==> config.mk <==
export PLATFORM = asap7
export DESIGN_NAME = mmx_writeback
export DESIGN_NICKNAME = d
export VERILOG_FILES = /design/src/rtl/mmx_writeback_pkg.sv /design/src/rtl/mmx_writeback_fifo.sv /design/src/rtl/mmx_writeback.sv
export SDC_FILE = /design/constraint.sdc
export NUM_CORES = 1
export LEC_CHECK = 0
export ABC_AREA = 1
export ABC_CLOCK_PERIOD_IN_PS = 1140
export BUFFER_PORTS_ARGS = -buffer_cell BUFx2_ASAP7_75t_R
export CAP_MARGIN = 30
export CORE_MARGIN = 2.5
export CORE_UTILIZATION = 59
export CORNER = TC
export CTS_CLUSTER_SIZE = 8
export DETAILED_ROUTE_END_ITERATION = 8
export GPL_ROUTABILITY_DRIVEN = 1
export MAX_ROUTING_LAYER = M5
export PLACE_DENSITY = 0.82
export SYNTH_ARGS = -nofsm -noshare
export SYNTH_HDL_FRONTEND = slang
export SYNTH_SLANG_ARGS = --single-unit
==> constraint.sdc <==
# times in ps, capacitances in fF
create_clock -name clk -period 1140 [get_ports clk]
set_clock_uncertainty 10 [all_clocks]
set_input_delay 114 -clock clk [delete_from_list [all_inputs] [get_ports clk]]
set_output_delay 114 -clock clk [all_outputs]
set_load 1 [all_outputs]
==> src/rtl/mmx_writeback_pkg.sv <==
// Shared types and widths for the MMX writeback buffer.
package mmx_writeback_pkg;

  localparam int MMX_REG_W  = 3;
  localparam int MMX_DATA_W = 64;

  typedef struct packed {
    logic [MMX_REG_W-1:0]  dest;
    logic [MMX_DATA_W-1:0] data;
  } mmx_wb_entry_t;

endpackage

==> src/rtl/mmx_writeback_fifo.sv <==
// In-order storage for mmx_writeback: pointers, occupancy and entry arrays.
// The flattened entry views let the top level search every slot for bypass.
module mmx_wb_fifo
  import mmx_writeback_pkg::*;
#(
  parameter  int DEPTH  = 4,
  parameter  int DATA_W = MMX_DATA_W,
  localparam int PTR_W  = $clog2(DEPTH),
  localparam int CNT_W  = PTR_W + 1
) (
  input  logic                          clk,
  input  logic                          rst,
  input  logic                          push,
  input  logic                          pop,
  input  logic [MMX_REG_W-1:0]          push_dest,
  input  logic [DATA_W-1:0]             push_data,
  output logic [MMX_REG_W-1:0]          head_dest,
  output logic [DATA_W-1:0]             head_data,
  output logic                          full,
  output logic                          empty,
  output logic [CNT_W-1:0]              count,
  output logic [PTR_W-1:0]              rd_ptr,
  output logic [DEPTH*MMX_REG_W-1:0]    mem_dest_flat,
  output logic [DEPTH*DATA_W-1:0]       mem_data_flat
);

  logic [PTR_W-1:0]     wr_ptr_q, wr_ptr_d;
  logic [PTR_W-1:0]     rd_ptr_q, rd_ptr_d;
  logic [CNT_W-1:0]     count_q, count_d;
  logic [MMX_REG_W-1:0] mem_dest_q [DEPTH];
  logic [MMX_REG_W-1:0] mem_dest_d [DEPTH];
  logic [DATA_W-1:0]    mem_data_q [DEPTH];
  logic [DATA_W-1:0]    mem_data_d [DEPTH];

  always_comb begin
    wr_ptr_d   = wr_ptr_q;
    rd_ptr_d   = rd_ptr_q;
    count_d    = count_q;
    mem_dest_d = mem_dest_q;
    mem_data_d = mem_data_q;
    if (push) begin
      wr_ptr_d             = wr_ptr_q + PTR_W'(1);
      mem_dest_d[wr_ptr_q] = push_dest;
      mem_data_d[wr_ptr_q] = push_data;
    end else begin
      wr_ptr_d = wr_ptr_q;
    end
    if (pop) begin
      rd_ptr_d = rd_ptr_q + PTR_W'(1);
    end else begin
      rd_ptr_d = rd_ptr_q;
    end
    case ({push, pop})
      2'b10:   count_d = count_q + CNT_W'(1);
      2'b01:   count_d = count_q - CNT_W'(1);
      default: count_d = count_q;
    endcase
  end

  // Storage is cleared on reset so the head of an empty buffer reads as zero.
  always_ff @(posedge clk or posedge rst) begin
    if (rst) begin
      wr_ptr_q <= '0;
      rd_ptr_q <= '0;
      count_q  <= '0;
      for (int i = 0; i < DEPTH; i++) begin
        mem_dest_q[i] <= '0;
        mem_data_q[i] <= '0;
      end
    end else begin
      wr_ptr_q   <= wr_ptr_d;
      rd_ptr_q   <= rd_ptr_d;
      count_q    <= count_d;
      mem_dest_q <= mem_dest_d;
      mem_data_q <= mem_data_d;
    end
  end

  always_comb begin
    mem_dest_flat = '0;
    mem_data_flat = '0;
    for (int i = 0; i < DEPTH; i++) begin
      mem_dest_flat[i*MMX_REG_W +: MMX_REG_W] = mem_dest_q[i];
      mem_data_flat[i*DATA_W +: DATA_W]       = mem_data_q[i];
    end
  end

  assign head_dest = mem_dest_q[rd_ptr_q];
  assign head_data = mem_data_q[rd_ptr_q];
  assign full      = (count_q == CNT_W'(DEPTH));
  assign empty     = (count_q == CNT_W'(0));
  assign count     = count_q;
  assign rd_ptr    = rd_ptr_q;

endmodule

==> src/rtl/mmx_writeback.sv <==
// MMX writeback buffer: accepts execute results, retires one per cycle to the RF.
// Define MMX_WB_BYPASS_EN to enable the lookup_* bypass search of queued results.
module mmx_writeback
  import mmx_writeback_pkg::*;
#(
  parameter int DEPTH  = 4,
  parameter int DATA_W = MMX_DATA_W
) (
  input  logic                   clk,
  input  logic                   reset,
  input  logic                   in_valid,
  output logic                   in_ready,
  input  logic                   in_wr,
  input  logic [MMX_REG_W-1:0]   in_dest,
  input  logic [DATA_W-1:0]      in_data,
  input  logic                   rf_ready,
  output logic                   write_enable,
  output logic [MMX_REG_W-1:0]   write_select,
  output logic [DATA_W-1:0]      write_data,
  output logic [$clog2(DEPTH):0] count,
  input  logic [MMX_REG_W-1:0]   lookup_reg,
  output logic                   lookup_hit,
  output logic [DATA_W-1:0]      lookup_data
);

  localparam int PTR_W = $clog2(DEPTH);
  localparam int CNT_W = PTR_W + 1;

  logic                       push;
  logic                       pop;
  logic                       full;
  logic                       empty;
  logic [PTR_W-1:0]           rd_ptr;
  logic [DEPTH*MMX_REG_W-1:0] mem_dest_flat;
  logic [DEPTH*DATA_W-1:0]    mem_data_flat;

  // in_ready depends only on stored occupancy, so a same-cycle pop never frees a full slot.
  assign in_ready     = ~full;
  assign push         = in_valid & in_ready & in_wr;
  assign write_enable = ~empty & rf_ready;
  assign pop          = write_enable;

  mmx_wb_fifo #(
    .DEPTH  (DEPTH),
    .DATA_W (DATA_W)
  ) u_fifo (
    .clk           (clk),
    .rst           (reset),
    .push          (push),
    .pop           (pop),
    .push_dest     (in_dest),
    .push_data     (in_data),
    .head_dest     (write_select),
    .head_data     (write_data),
    .full          (full),
    .empty         (empty),
    .count         (count),
    .rd_ptr        (rd_ptr),
    .mem_dest_flat (mem_dest_flat),
    .mem_data_flat (mem_data_flat)
  );

`ifdef MMX_WB_BYPASS_EN
  logic [PTR_W-1:0] idx;

  // Walk oldest to youngest so the last match left standing is the youngest.
  always_comb begin
    lookup_hit  = 1'b0;
    lookup_data = '0;
    idx         = '0;
    for (int k = 0; k < DEPTH; k++) begin
      idx = rd_ptr + PTR_W'(k);
      if ((CNT_W'(k) < count) &&
          (mem_dest_flat[int'(idx)*MMX_REG_W +: MMX_REG_W] == lookup_reg)) begin
        lookup_hit  = 1'b1;
        lookup_data = mem_data_flat[int'(idx)*DATA_W +: DATA_W];
      end else begin
        lookup_hit  = lookup_hit;
        lookup_data = lookup_data;
      end
    end
  end
`else
  logic unused_bypass;

  assign lookup_hit    = 1'b0;
  assign lookup_data   = '0;
  assign unused_bypass = ^{lookup_reg, rd_ptr, mem_dest_flat, mem_data_flat};
`endif

endmodule

==> results of run 1 <==
-- sequential cells by signal (all words and copies together), names as in the netlist --
| signal | flops |
|---|---|
| u_fifo.count | 3 |
| u_fifo.mem_dest_flat | 12 |
| u_fifo.rd_ptr | 2 |
| u_fifo.wr_ptr_q | 2 |
| u_fifo.mem_data_flat | 256 |
-- layout make-up --
| class | count | share of cell area (%) |
|---|---|---|
| Clock buffer | 42 | 2.72 |
| Clock inverter | 1 | 0.0289 |
| Inverter | 278 | 4.86 |
| Multi-Input combinational cell | 1038 | 38.3 |
| Sequential cell | 275 | 41.3 |
| Tap cell | 144 | 1.66 |
| Tie cell | 340 | 5.89 |
| Timing Repair Buffer | 161 | 5.21 |
-- worst register-to-register path, stage delays in order (launching register included) --
cell and delay (ps):
DFFASRHQNx1 75, NAND2x2 19, OAI21x1 37, NOR2x2 72
NAND2x2 108, BUFx3 86, BUFx16f 55, NAND2x1 27
OAI21x1 10
-- through the flow --
step	std cells	cell area (um2)	util (%)	worst slack, ps
after floorplan	2104	243	-	256
after global placement	2233	244	64.1	518
after detailed placement	2234	245	64.3	522
after CTS	2277	252	66.1	417
after global routing	2279	253	66.3	433
final	2279	253	66.3	452
-- per-layer routing --
| metal | vias to the layer above | wire (um) | share of wire (%) |
|---|---|---|---|
| M5 | 0 | 183 | 3.8 |
| M1 | 5720 | - | - |
| M6 | 0 | 0 | 0 |
| M2 | 8182 | 1610 | 33 |
| M4 | 177 | 706 | 15 |
| M3 | 1011 | 2330 | 48 |
| M7 | - | 0 | 0 |
-- synth_stat cells, drive strengths merged --
| master | count |
|---|---|
| AOI21 | 1 |
| NOR3 | 1 |
| NAND2 | 478 |
| BUF | 173 |
| AO21 | 268 |
| XOR2 | 6 |
| OAI21 | 137 |
| TIELO | 1 |
| OR3 | 3 |
| NOR2 | 70 |
| OA21 | 67 |
| INV | 278 |
| AND2 | 3 |
| XNOR2 | 1 |
| DFFASRHQN | 275 |
| TIEHI | 1 |
| AND3 | 3 |
-- logic make-up after synthesis --
family | Yosys count
buf+inv | 451
flops | 275
xor+xnor | 7
simple gates | 558
other cells | 2
compound gates | 473
-- power by group --
group	total, mW	internal [mW]	switching [mW]	leakage [nW]
Sequential	0.543	0.482	0.0611	46.6
Combinational	0.841	0.383	0.457	93.1
Clock	0.211	0.115	0.0961	9.34
Total	1.60	0.980	0.614	149
-- how the worst min path moves through the flow --
stage                              start  slack, ps  cells after the start                   endpoint
5_1_grt                       in_data[8]         26                      3    u_fifo.mem_data_flat[8]
2_1_floorplan    u_fifo.mem_data_flat[0]         58                      3    u_fifo.mem_data_flat[0]
3_5_place_dp   u_fifo.mem_data_flat[163]         60                      3  u_fifo.mem_data_flat[163]
4_1_cts                       in_data[8]         30                      3    u_fifo.mem_data_flat[8]
6_report                     in_data[46]         33                      3   u_fifo.mem_data_flat[46]
3_3_place_gp    u_fifo.mem_data_flat[25]         60                      3   u_fifo.mem_data_flat[25]
==> flow_summary.json, run 1 <==
{
  "path_depth": 8,
  "dieHeight_um": 24.7,
  "netlist_instances": 1766,
  "path_delay_family": "buffers and inverters",
  "tns_ps": 0,
  "nFillCells": 2114,
  "root_buffer": "BUFx4",
  "slowest_delay_ps": 71,
  "drc_errors": 0,
  "globalRoutem2Util_pct": 21.0,
  "core_area_um2": 381,
  "cts_max_level": 2,
  "min_period_over_period_pct": 60.3,
  "multi_input_area_um2": 96.9,
  "dieWidth_um": 24.7,
  "ys_seq_elements": 275,
  "post_cts_resized": 0,
  "layout_common_cells": "475 x NAND2x1, 275 x DFFASRHQNx1, 275 x TIEHIx1, 274 x INVx1, 268 x AO21x1",
  "worst_hold_slack_ps": 33.0,
  "ir_worst_vdd_mv": 3.27,
  "r2r_start": "u_fifo.count[0]",
  "ys_warn_count": 1,
  "hold_violations": 0,
  "nets": 2209,
  "status": "finished clean",
  "grt_pass1_wl_um": 7490,
  "grt_pass1_vias": 14100,
  "clock_latency_ps": 97,
  "syn_area_um2": 228,
  "maxSlewViolCount": 0,
  "final_antenna_net_count": 0,
  "setup_viol": 0,
  "gr-total-overflow": 0,
  "hp-class": "input port to flop",
  "synthTopCellsByArea": "DFFASRHQNx1 46%, NAND2x1 18%, AO21x1 10%",
  "numPortBuffers": 143,
  "clockBufferDepth": 3,
  "seq_area_um2": 104,
  "final_common_cell": "NAND2x1",
  "max_cap_viol_count": 0,
  "num_antenna_cells": 0,
  "synth_fa_ha_area_share_pct": 0,
  "path_buf_inv": 5,
  "startpoint_type": "flop",
  "worstMarginPinSlew_ps": 302,
  "synth.distinct_cells": 24,
  "grt.m4_usage_pct": 3.79,
  "drt_first_pass_iters": 4,
  "dp_hpwl_um": 2960,
  "cts-buffers-inserted": 40,
  "ys_seq_area_share_pct": 45.8,
  "grtUsageTotal_pct": 12.3,
  "ff2ff_path_depth": 8,
  "post-cts-setup-buffer-count": 0,
  "syn_area_per_cell_um2": 0.129,
  "critical_path.max_fanout": 115,
  "use_m3_pct": 18.9,
  "rows": 72,
  "p_leak_nw": 149,
  "clkSinkCount": 275,
  "endpoint_kind": "output port",
  "busiest_layer": "M2",
  "drive_gt1_share_pct": 13.6,
  "grt_max_degree": 120,
  "critPathKind": "flop to output port",
  "crit_chain": "BUFx3 -> BUFx24 -> INVx4 -> BUFx6f -> AO21x1 -> AO21x1 -> OA21x2 -> BUFx2",
  "avgViaCountPerCell": 6.62,
  "arrival_ps": 564,
  "pin_count": 212,
  "relSlewSlack_pct": 5.53,
  "crit_end": "write_data[13]",
  "initial_core_util_pct": 59.8,
  "die-area_um2": 608,
  "min_period_ps": 688,
  "syn_to_final_growth_pct": 10.9,
  "rsz0062_at_grt": "false",
  "synth-compound-area-share_pct": 20.4,
  "holdBufCountCts": 0,
  "synth-simple-area-share_pct": 21.7,
  "wl_um": 4820,
  "crit_path_start": "u_fifo.rd_ptr[1]",
  "cp_slowest_cell": "BUFx6f",
  "rrSetupSlack_ps": 618,
  "cp_common_cell": "AO21x1",
  "netlist.area_leader.share_pct": 45.8,
  "total_power_mw": 1.60,
  "vias": 15100,
  "power_density_mw_per_mm2": 6320,
  "dr.first_iter.drc_count": 296,
  "r2r-end": "u_fifo.mem_data_flat[216]",
  "synth_comb_area_leader": "simple AND/OR/NAND/NOR gates",
  "max_freq_mhz": 1450,
  "required_ps": 1016,
  "cts_tree": "built",
  "cts.reportedPaths.clkPinSlew_ps": 14,
  "gp_congestion": 0.578,
  "wl_per_cell_um": 2.12,
  "synth_xor_area_share_pct": 0.493,
  "yosys.area.top_type": "DFFASRHQNx1"
}
Note: power is estimated with default switching activity, not from simulation.
==> run 2: changes to the inputs <==
--- a/config.mk
+++ b/config.mk
@@ -6,17 +6,17 @@
 export NUM_CORES = 1
 export LEC_CHECK = 0
 export ABC_AREA = 1
-export ABC_CLOCK_PERIOD_IN_PS = 1140
+export ABC_CLOCK_PERIOD_IN_PS = 560
 export BUFFER_PORTS_ARGS = -buffer_cell BUFx2_ASAP7_75t_R
 export CAP_MARGIN = 30
 export CORE_MARGIN = 2.5
-export CORE_UTILIZATION = 59
+export CORE_UTILIZATION = 54
 export CORNER = TC
 export CTS_CLUSTER_SIZE = 8
 export DETAILED_ROUTE_END_ITERATION = 8
 export GPL_ROUTABILITY_DRIVEN = 1
 export MAX_ROUTING_LAYER = M5
-export PLACE_DENSITY = 0.82
+export PLACE_DENSITY = 0.79
 export SYNTH_ARGS = -nofsm -noshare
 export SYNTH_HDL_FRONTEND = slang
 export SYNTH_SLANG_ARGS = --single-unit
==> constraint.sdc (replaced) <==
# times in ps, capacitances in fF
create_clock -name clk -period 560 [get_ports clk]
set_clock_uncertainty 10 [all_clocks]
set_input_delay 56 -clock clk [delete_from_list [all_inputs] [get_ports clk]]
set_output_delay 56 -clock clk [all_outputs]
set_load 1 [all_outputs]
==> flow_summary.json, run 2 (same netlist as run 1, synthesis figures left out) <==
{
  "layout_common_cells": "475 x NAND2x1, 281 x BUFx2, 275 x DFFASRHQNx1, 275 x TIEHIx1, 274 x INVx1",
  "status": "finished clean",
  "post_cts_resized": 0,
  "max_freq_mhz": 1950,
  "r2r-end": "u_fifo.mem_data_flat[223]",
  "path_buf_inv": 3,
  "startpoint_type": "flop",
  "wl_um": 4970,
  "required_ps": 494,
  "hold_violations": 0,
  "gr-total-overflow": 0,
  "min_period_ps": 514,
  "crit_chain": "INVx4 -> BUFx6f -> AO21x1 -> AO21x1 -> OA21x2 -> BUFx2",
  "grt_pass1_wl_um": 7730,
  "gp_congestion": 0.581,
  "cts-buffers-inserted": 40,
  "ff2ff_path_depth": 7,
  "rsz0062_at_grt": "false",
  "grtUsageTotal_pct": 11.9,
  "avgViaCountPerCell": 6.51,
  "drt_first_pass_iters": 4,
  "hp-class": "input port to flop",
  "cts_tree": "built",
  "swShare_pct": 38.6,
  "power.share.clock_pct": 13.1,
  "critical_path.max_fanout": 83,
  "maxSlewViolCount": 0,
  "numPortBuffers": 143,
  "grt_max_degree": 101,
  "slowest_delay_ps": 71,
  "wl_per_cell_um": 2.05,
  "largest_register_ffs": 256,
  "core_area_um2": 414,
  "clock_latency_ps": 99,
  "nets": 2351,
  "intPower_mw": 2.01,
  "cts.reportedPaths.clkPinSlew_ps": 14,
  "drc_errors": 0,
  "min_period_over_period_pct": 91.8,
  "rows": 75,
  "num_antenna_cells": 0,
  "max_cap_viol_count": 0,
  "dieWidth_um": 25.5,
  "rrSetupSlack_ps": 168,
  "setup_viol": 0,
  "cts_max_level": 2,
  "root_buffer": "BUFx4",
  "dp.cells": 2244,
  "endpoint_kind": "output port",
  "clockBufferDepth": 3,
  "arrival_ps": 448,
  "hold_depth": 5,
  "post-cts-setup-buffer-count": 0,
  "die-area_um2": 652,
  "critPathKind": "flop to output port",
  "seqPwrFrac_pct": 33.6,
  "dr.first_iter.drc_count": 321,
  "dp_hpwl_um": 3000,
  "switching_power_mw": 1.26,
  "holdPathEnd": "u_fifo.mem_data_flat[132]",
  "worstMarginPinSlew_ps": 255,
  "ir_worst_vdd_mv": 4.78,
  "cp_common_cell": "AO21x1",
  "fin_cells": 2426,
  "syn_to_final_growth_pct": 15.6,
  "path_depth": 6,
  "nFillCells": 2213,
  "clkSinkCount": 275,
  "drive_gt1_share_pct": 19.0,
  "r2r_start": "u_fifo.count[0]",
  "vias": 15800,
  "power_density_mw_per_mm2": 12400,
  "dieHeight_um": 25.5,
  "relSlewSlack_pct": 20.4,
  "p_leak_nw": 159,
  "cp_slowest_cell": "DFFASRHQNx1",
  "min-delay-start": "in_data[4]",
  "initial_core_util_pct": 55.0,
  "tns_ps": 0,
  "final_antenna_net_count": 0,
  "combPwrFrac_pct": 53.3,
  "path_delay_family": "buffers and inverters",
  "final_common_cell": "NAND2x1",
  "pin_count": 212,
  "grt_pass1_vias": 14700
}
[run 2: cell count changes in the layout (fill, tap and decap cells not counted)]
cell	change
INVx8	+1
BUFx6f	+4
BUFx2	+137
INVx3	-1
[run 2: power groups by stage]
stage               logic (mW)  registers (mW)  clock network, mW
floorplan                 1.43            1.10                  0
global placement          1.70            1.11                  0
detailed placement        1.72            1.11                  0
CTS                       1.75            1.10              0.434
global route              1.85            1.12              0.455
finish                    1.74            1.10              0.430
[run 2: worst max path at each step]
stage	startpoint	endpoint	slack [ps]
after floorplan	reset	u_fifo.count[0]	122
after global placement	u_fifo.rd_ptr[1]	write_data[5]	171
after detailed placement	u_fifo.rd_ptr[1]	write_data[5]	181
after CTS	u_fifo.rd_ptr[1]	write_data[5]	83
after global routing	u_fifo.rd_ptr[1]	write_data[12]	42
final	u_fifo.rd_ptr[1]	write_data[5]	46
[run 2: layer usage]
layer / GRT usage, % / wire length, um / up-vias
M1: - / - / 6003
M2: 20.0 / 1650 / 8614
M3: 18.9 / 2460 / 1017
M4: 3.33 / 667 / 170
M5: 2.34 / 187 / 0
M6: - / 0 / 0
M7: - / 0 / -
[run 2: timing repair]
item	in CTS	in global routing
hold buffers	137	1
endpoints found under the setup margin	0	0
hold endpoints to repair	362	5
[run 2: worst min-delay path, stage by stage]
cell	delay [ps]
BUFx2	15
BUFx2	17
BUFx2	20
NAND2x1	13
NAND2x1	9
[run 2: cell type report]
| type | instances | area (um2) | share of cell area [%] |
|---|---|---|---|
| tap | 150 | 4.37 | 1.66 |
| tie | 340 | 14.9 | 5.65 |
| clock inverter | 1 | 0.0875 | 0.0332 |
| multi-input combinational | 1038 | 96.9 | 36.8 |
| sequential | 275 | 104 | 39.6 |
| timing repair buffer | 303 | 23.8 | 9.04 |
| clock buffer | 41 | 6.81 | 2.59 |
| inverter | 278 | 12.3 | 4.68 |
[run 2: per-stage QoR]
step           area [um2]  total power [mW]  hold slack, ps  worst slack, ps  utilization [%]
6_report              263              3.28            8.26             46.0             63.6
5_1_grt               263              3.42           0.217             42.3             63.6
4_1_cts               263              3.28            2.06             83.0             63.4
3_5_place_dp          246              2.83            60.1              181             59.3
3_3_place_gp          246              2.81            60.0              171             59.3
2_1_floorplan         243              2.53            53.5              122                -
==> run 3: changes to the inputs <==
==> constraint.sdc (replaced) <==
# times in ps, capacitances in fF
create_clock -name clk -period 560 [get_ports clk]
set_clock_uncertainty 10 [all_clocks]
set_input_delay 84 -clock clk [delete_from_list [all_inputs] [get_ports clk]]
set_output_delay 84 -clock clk [all_outputs]
set_load 1 [all_outputs]
==> flow_summary.json, run 3 (same netlist as run 1, synthesis figures left out) <==
{
  "status": "finished clean",
  "initial_core_util_pct": 55.0,
  "r2r_start": "u_fifo.count[0]",
  "grt_pass1_wl_um": 7750,
  "min_period_ps": 529,
  "gp_congestion": 0.576,
  "wl_per_cell_um": 2.11,
  "p_leak_nw": 156,
  "slowest_delay_ps": 69,
  "core_area_um2": 414,
  "wl_um": 4980,
  "dieHeight_um": 25.5,
  "final_common_cell": "NAND2x1",
  "cts.reportedPaths.clkPinSlew_ps": 14,
  "ff2ff_path_depth": 7,
  "required_ps": 466,
  "clkSinkCount": 275,
  "root_buffer": "BUFx4",
  "cp_slowest_cell": "DFFASRHQNx1",
  "cp_common_cell": "AO21x1",
  "grtUsageTotal_pct": 11.9,
  "path_delay_family": "buffers and inverters",
  "largest_register_ffs": 256,
  "critical_path.max_fanout": 62,
  "final_antenna_net_count": 0,
  "pin_count": 212,
  "final_util_pct": 62.5,
  "relSlewSlack_pct": 24.9,
  "die-area_um2": 652,
  "endpoint_kind": "output port",
  "fin_area_um2": 259,
  "dp_hpwl_um": 3070,
  "rrSetupSlack_ps": 167,
  "layout_common_cells": "475 x NAND2x1, 275 x DFFASRHQNx1, 275 x TIEHIx1, 274 x INVx1, 268 x AO21x1",
  "placed_area_um2": 246,
  "min_period_over_period_pct": 94.4,
  "grt_max_degree": 108,
  "num_antenna_cells": 0,
  "r2r-end": "u_fifo.mem_data_flat[203]",
  "dr.first_iter.drc_count": 225,
  "power.share.clock_pct": 13.4,
  "syn_to_final_growth_pct": 13.7,
  "avgViaCountPerCell": 6.57,
  "drc_errors": 0,
  "max_cap_viol_count": 0,
  "swShare_pct": 38.6,
  "switching_power_mw": 1.26,
  "rows": 75,
  "seq_area_um2": 104,
  "nets": 2285,
  "cts_tree": "built",
  "drt_first_pass_iters": 6,
  "worst_hold_slack_ps": 11.5,
  "power_density_mw_per_mm2": 12600,
  "grt_pass1_vias": 14600,
  "dieWidth_um": 25.5,
  "gr-total-overflow": 0,
  "vias": 15500,
  "maxSlewViolCount": 0,
  "setup_viol": 0,
  "multi_input_area_um2": 96.9,
  "clockBufferDepth": 3,
  "numPortBuffers": 143,
  "intPower_mw": 2.01,
  "nFillCells": 2168,
  "clock_latency_ps": 100,
  "hold_violations": 0,
  "cts-buffers-inserted": 40,
  "arrival_ps": 435,
  "max_freq_mhz": 1890,
  "seqPwrFrac_pct": 33.6,
  "hp-class": "input port to async pin",
  "rsz0062_at_grt": "false",
  "drive_gt1_share_pct": 16.7,
  "worstMarginPinSlew_ps": 240,
  "ir_worst_vdd_mv": 5.48,
  "cts_max_level": 2,
  "combPwrFrac_pct": 53.0,
  "startpoint_type": "flop",
  "critPathKind": "flop to output port",
  "path_buf_inv": 3,
  "crit_chain": "INVx4 -> BUFx6f -> AO21x1 -> AO21x1 -> OA21x2 -> BUFx2",
  "tns_ps": 0,
  "post-cts-setup-buffer-count": 0
}
[run 3: changes by cell type in the layout (fill, tap and decap cells not counted), sizes merged]
| cell | previous run | this run |
|---|---|---|
| INV | 279 | 281 |
| BUF | 344 | 279 |
[run 3: what timing repair did]
action,4_1_cts,5_1_grt
resized for setup,0,0
endpoints found under the hold margin,249,7
hold buffers,66,2
[run 3: layer usage]
layer  GRT usage [%]  wire length (um)  vias up
M1                 -                 -     5874
M2              19.9              1640     8423
M3              18.9              2440     1053
M4              3.86               714      172
M5              2.09               179        0
M6                 -                 0        0
M7                 -                 0        -
[run 3: worst max-delay path by stage]
stage | startpoint | end | slack (ps) | depth (start not counted)
6_report | u_fifo.rd_ptr[1] | write_data[63] | 31 | 6
5_1_grt | u_fifo.rd_ptr[1] | write_data[63] | 15 | 6
4_1_cts | u_fifo.rd_ptr[1] | write_data[47] | 54 | 6
3_5_place_dp | u_fifo.wr_ptr_q[1] | u_fifo.mem_data_flat[11] | 159 | 4
3_3_place_gp | u_fifo.wr_ptr_q[1] | u_fifo.mem_data_flat[15] | 159 | 4
2_1_floorplan | reset | u_fifo.count[0] | 94 | 1
[run 3: cell type report]
class                   instances  share of cell area [%]
clock buffers                  42                    2.66
flip-flops and latches        275                    40.3
tie cells                     340                    5.74
multi-input cells            1038                    37.4
well taps                     150                    1.69
clock inverters                 3                  0.0845
inverters                     278                    4.76
repair buffers                237                    7.40
[run 3: metrics by stage]
| stage | instances | total power [mW] | setup WS (ps) |
|---|---|---|---|
| 2_1_floorplan | 2104 | 2.53 | 94.0 |
| 4_1_cts | 2359 | 3.29 | 53.6 |
| 3_5_place_dp | 2248 | 2.84 | 159 |
| 6_report | 2363 | 3.27 | 31.3 |
| 3_3_place_gp | 2247 | 2.81 | 159 |
| 5_1_grt | 2363 | 3.42 | 14.6 |
[run 3: power groups by stage]
stage / sequential (mW) / combinational [mW] / clock, mW
2_1_floorplan: 1.10 / 1.43 / 0
3_3_place_gp: 1.11 / 1.71 / 0
3_5_place_dp: 1.11 / 1.73 / 0
4_1_cts: 1.10 / 1.74 / 0.442
5_1_grt: 1.11 / 1.84 / 0.462
6_report: 1.10 / 1.73 / 0.437
[run 3: worst reg2reg max path, delay by kind of cell (launching register included)]
kind                   cells  stage delay (ps)
DFF                        1               76
and+or+nand+nor            4              182
buffers and inverters      1               50
AOI/OAI and AO/OA          2               49
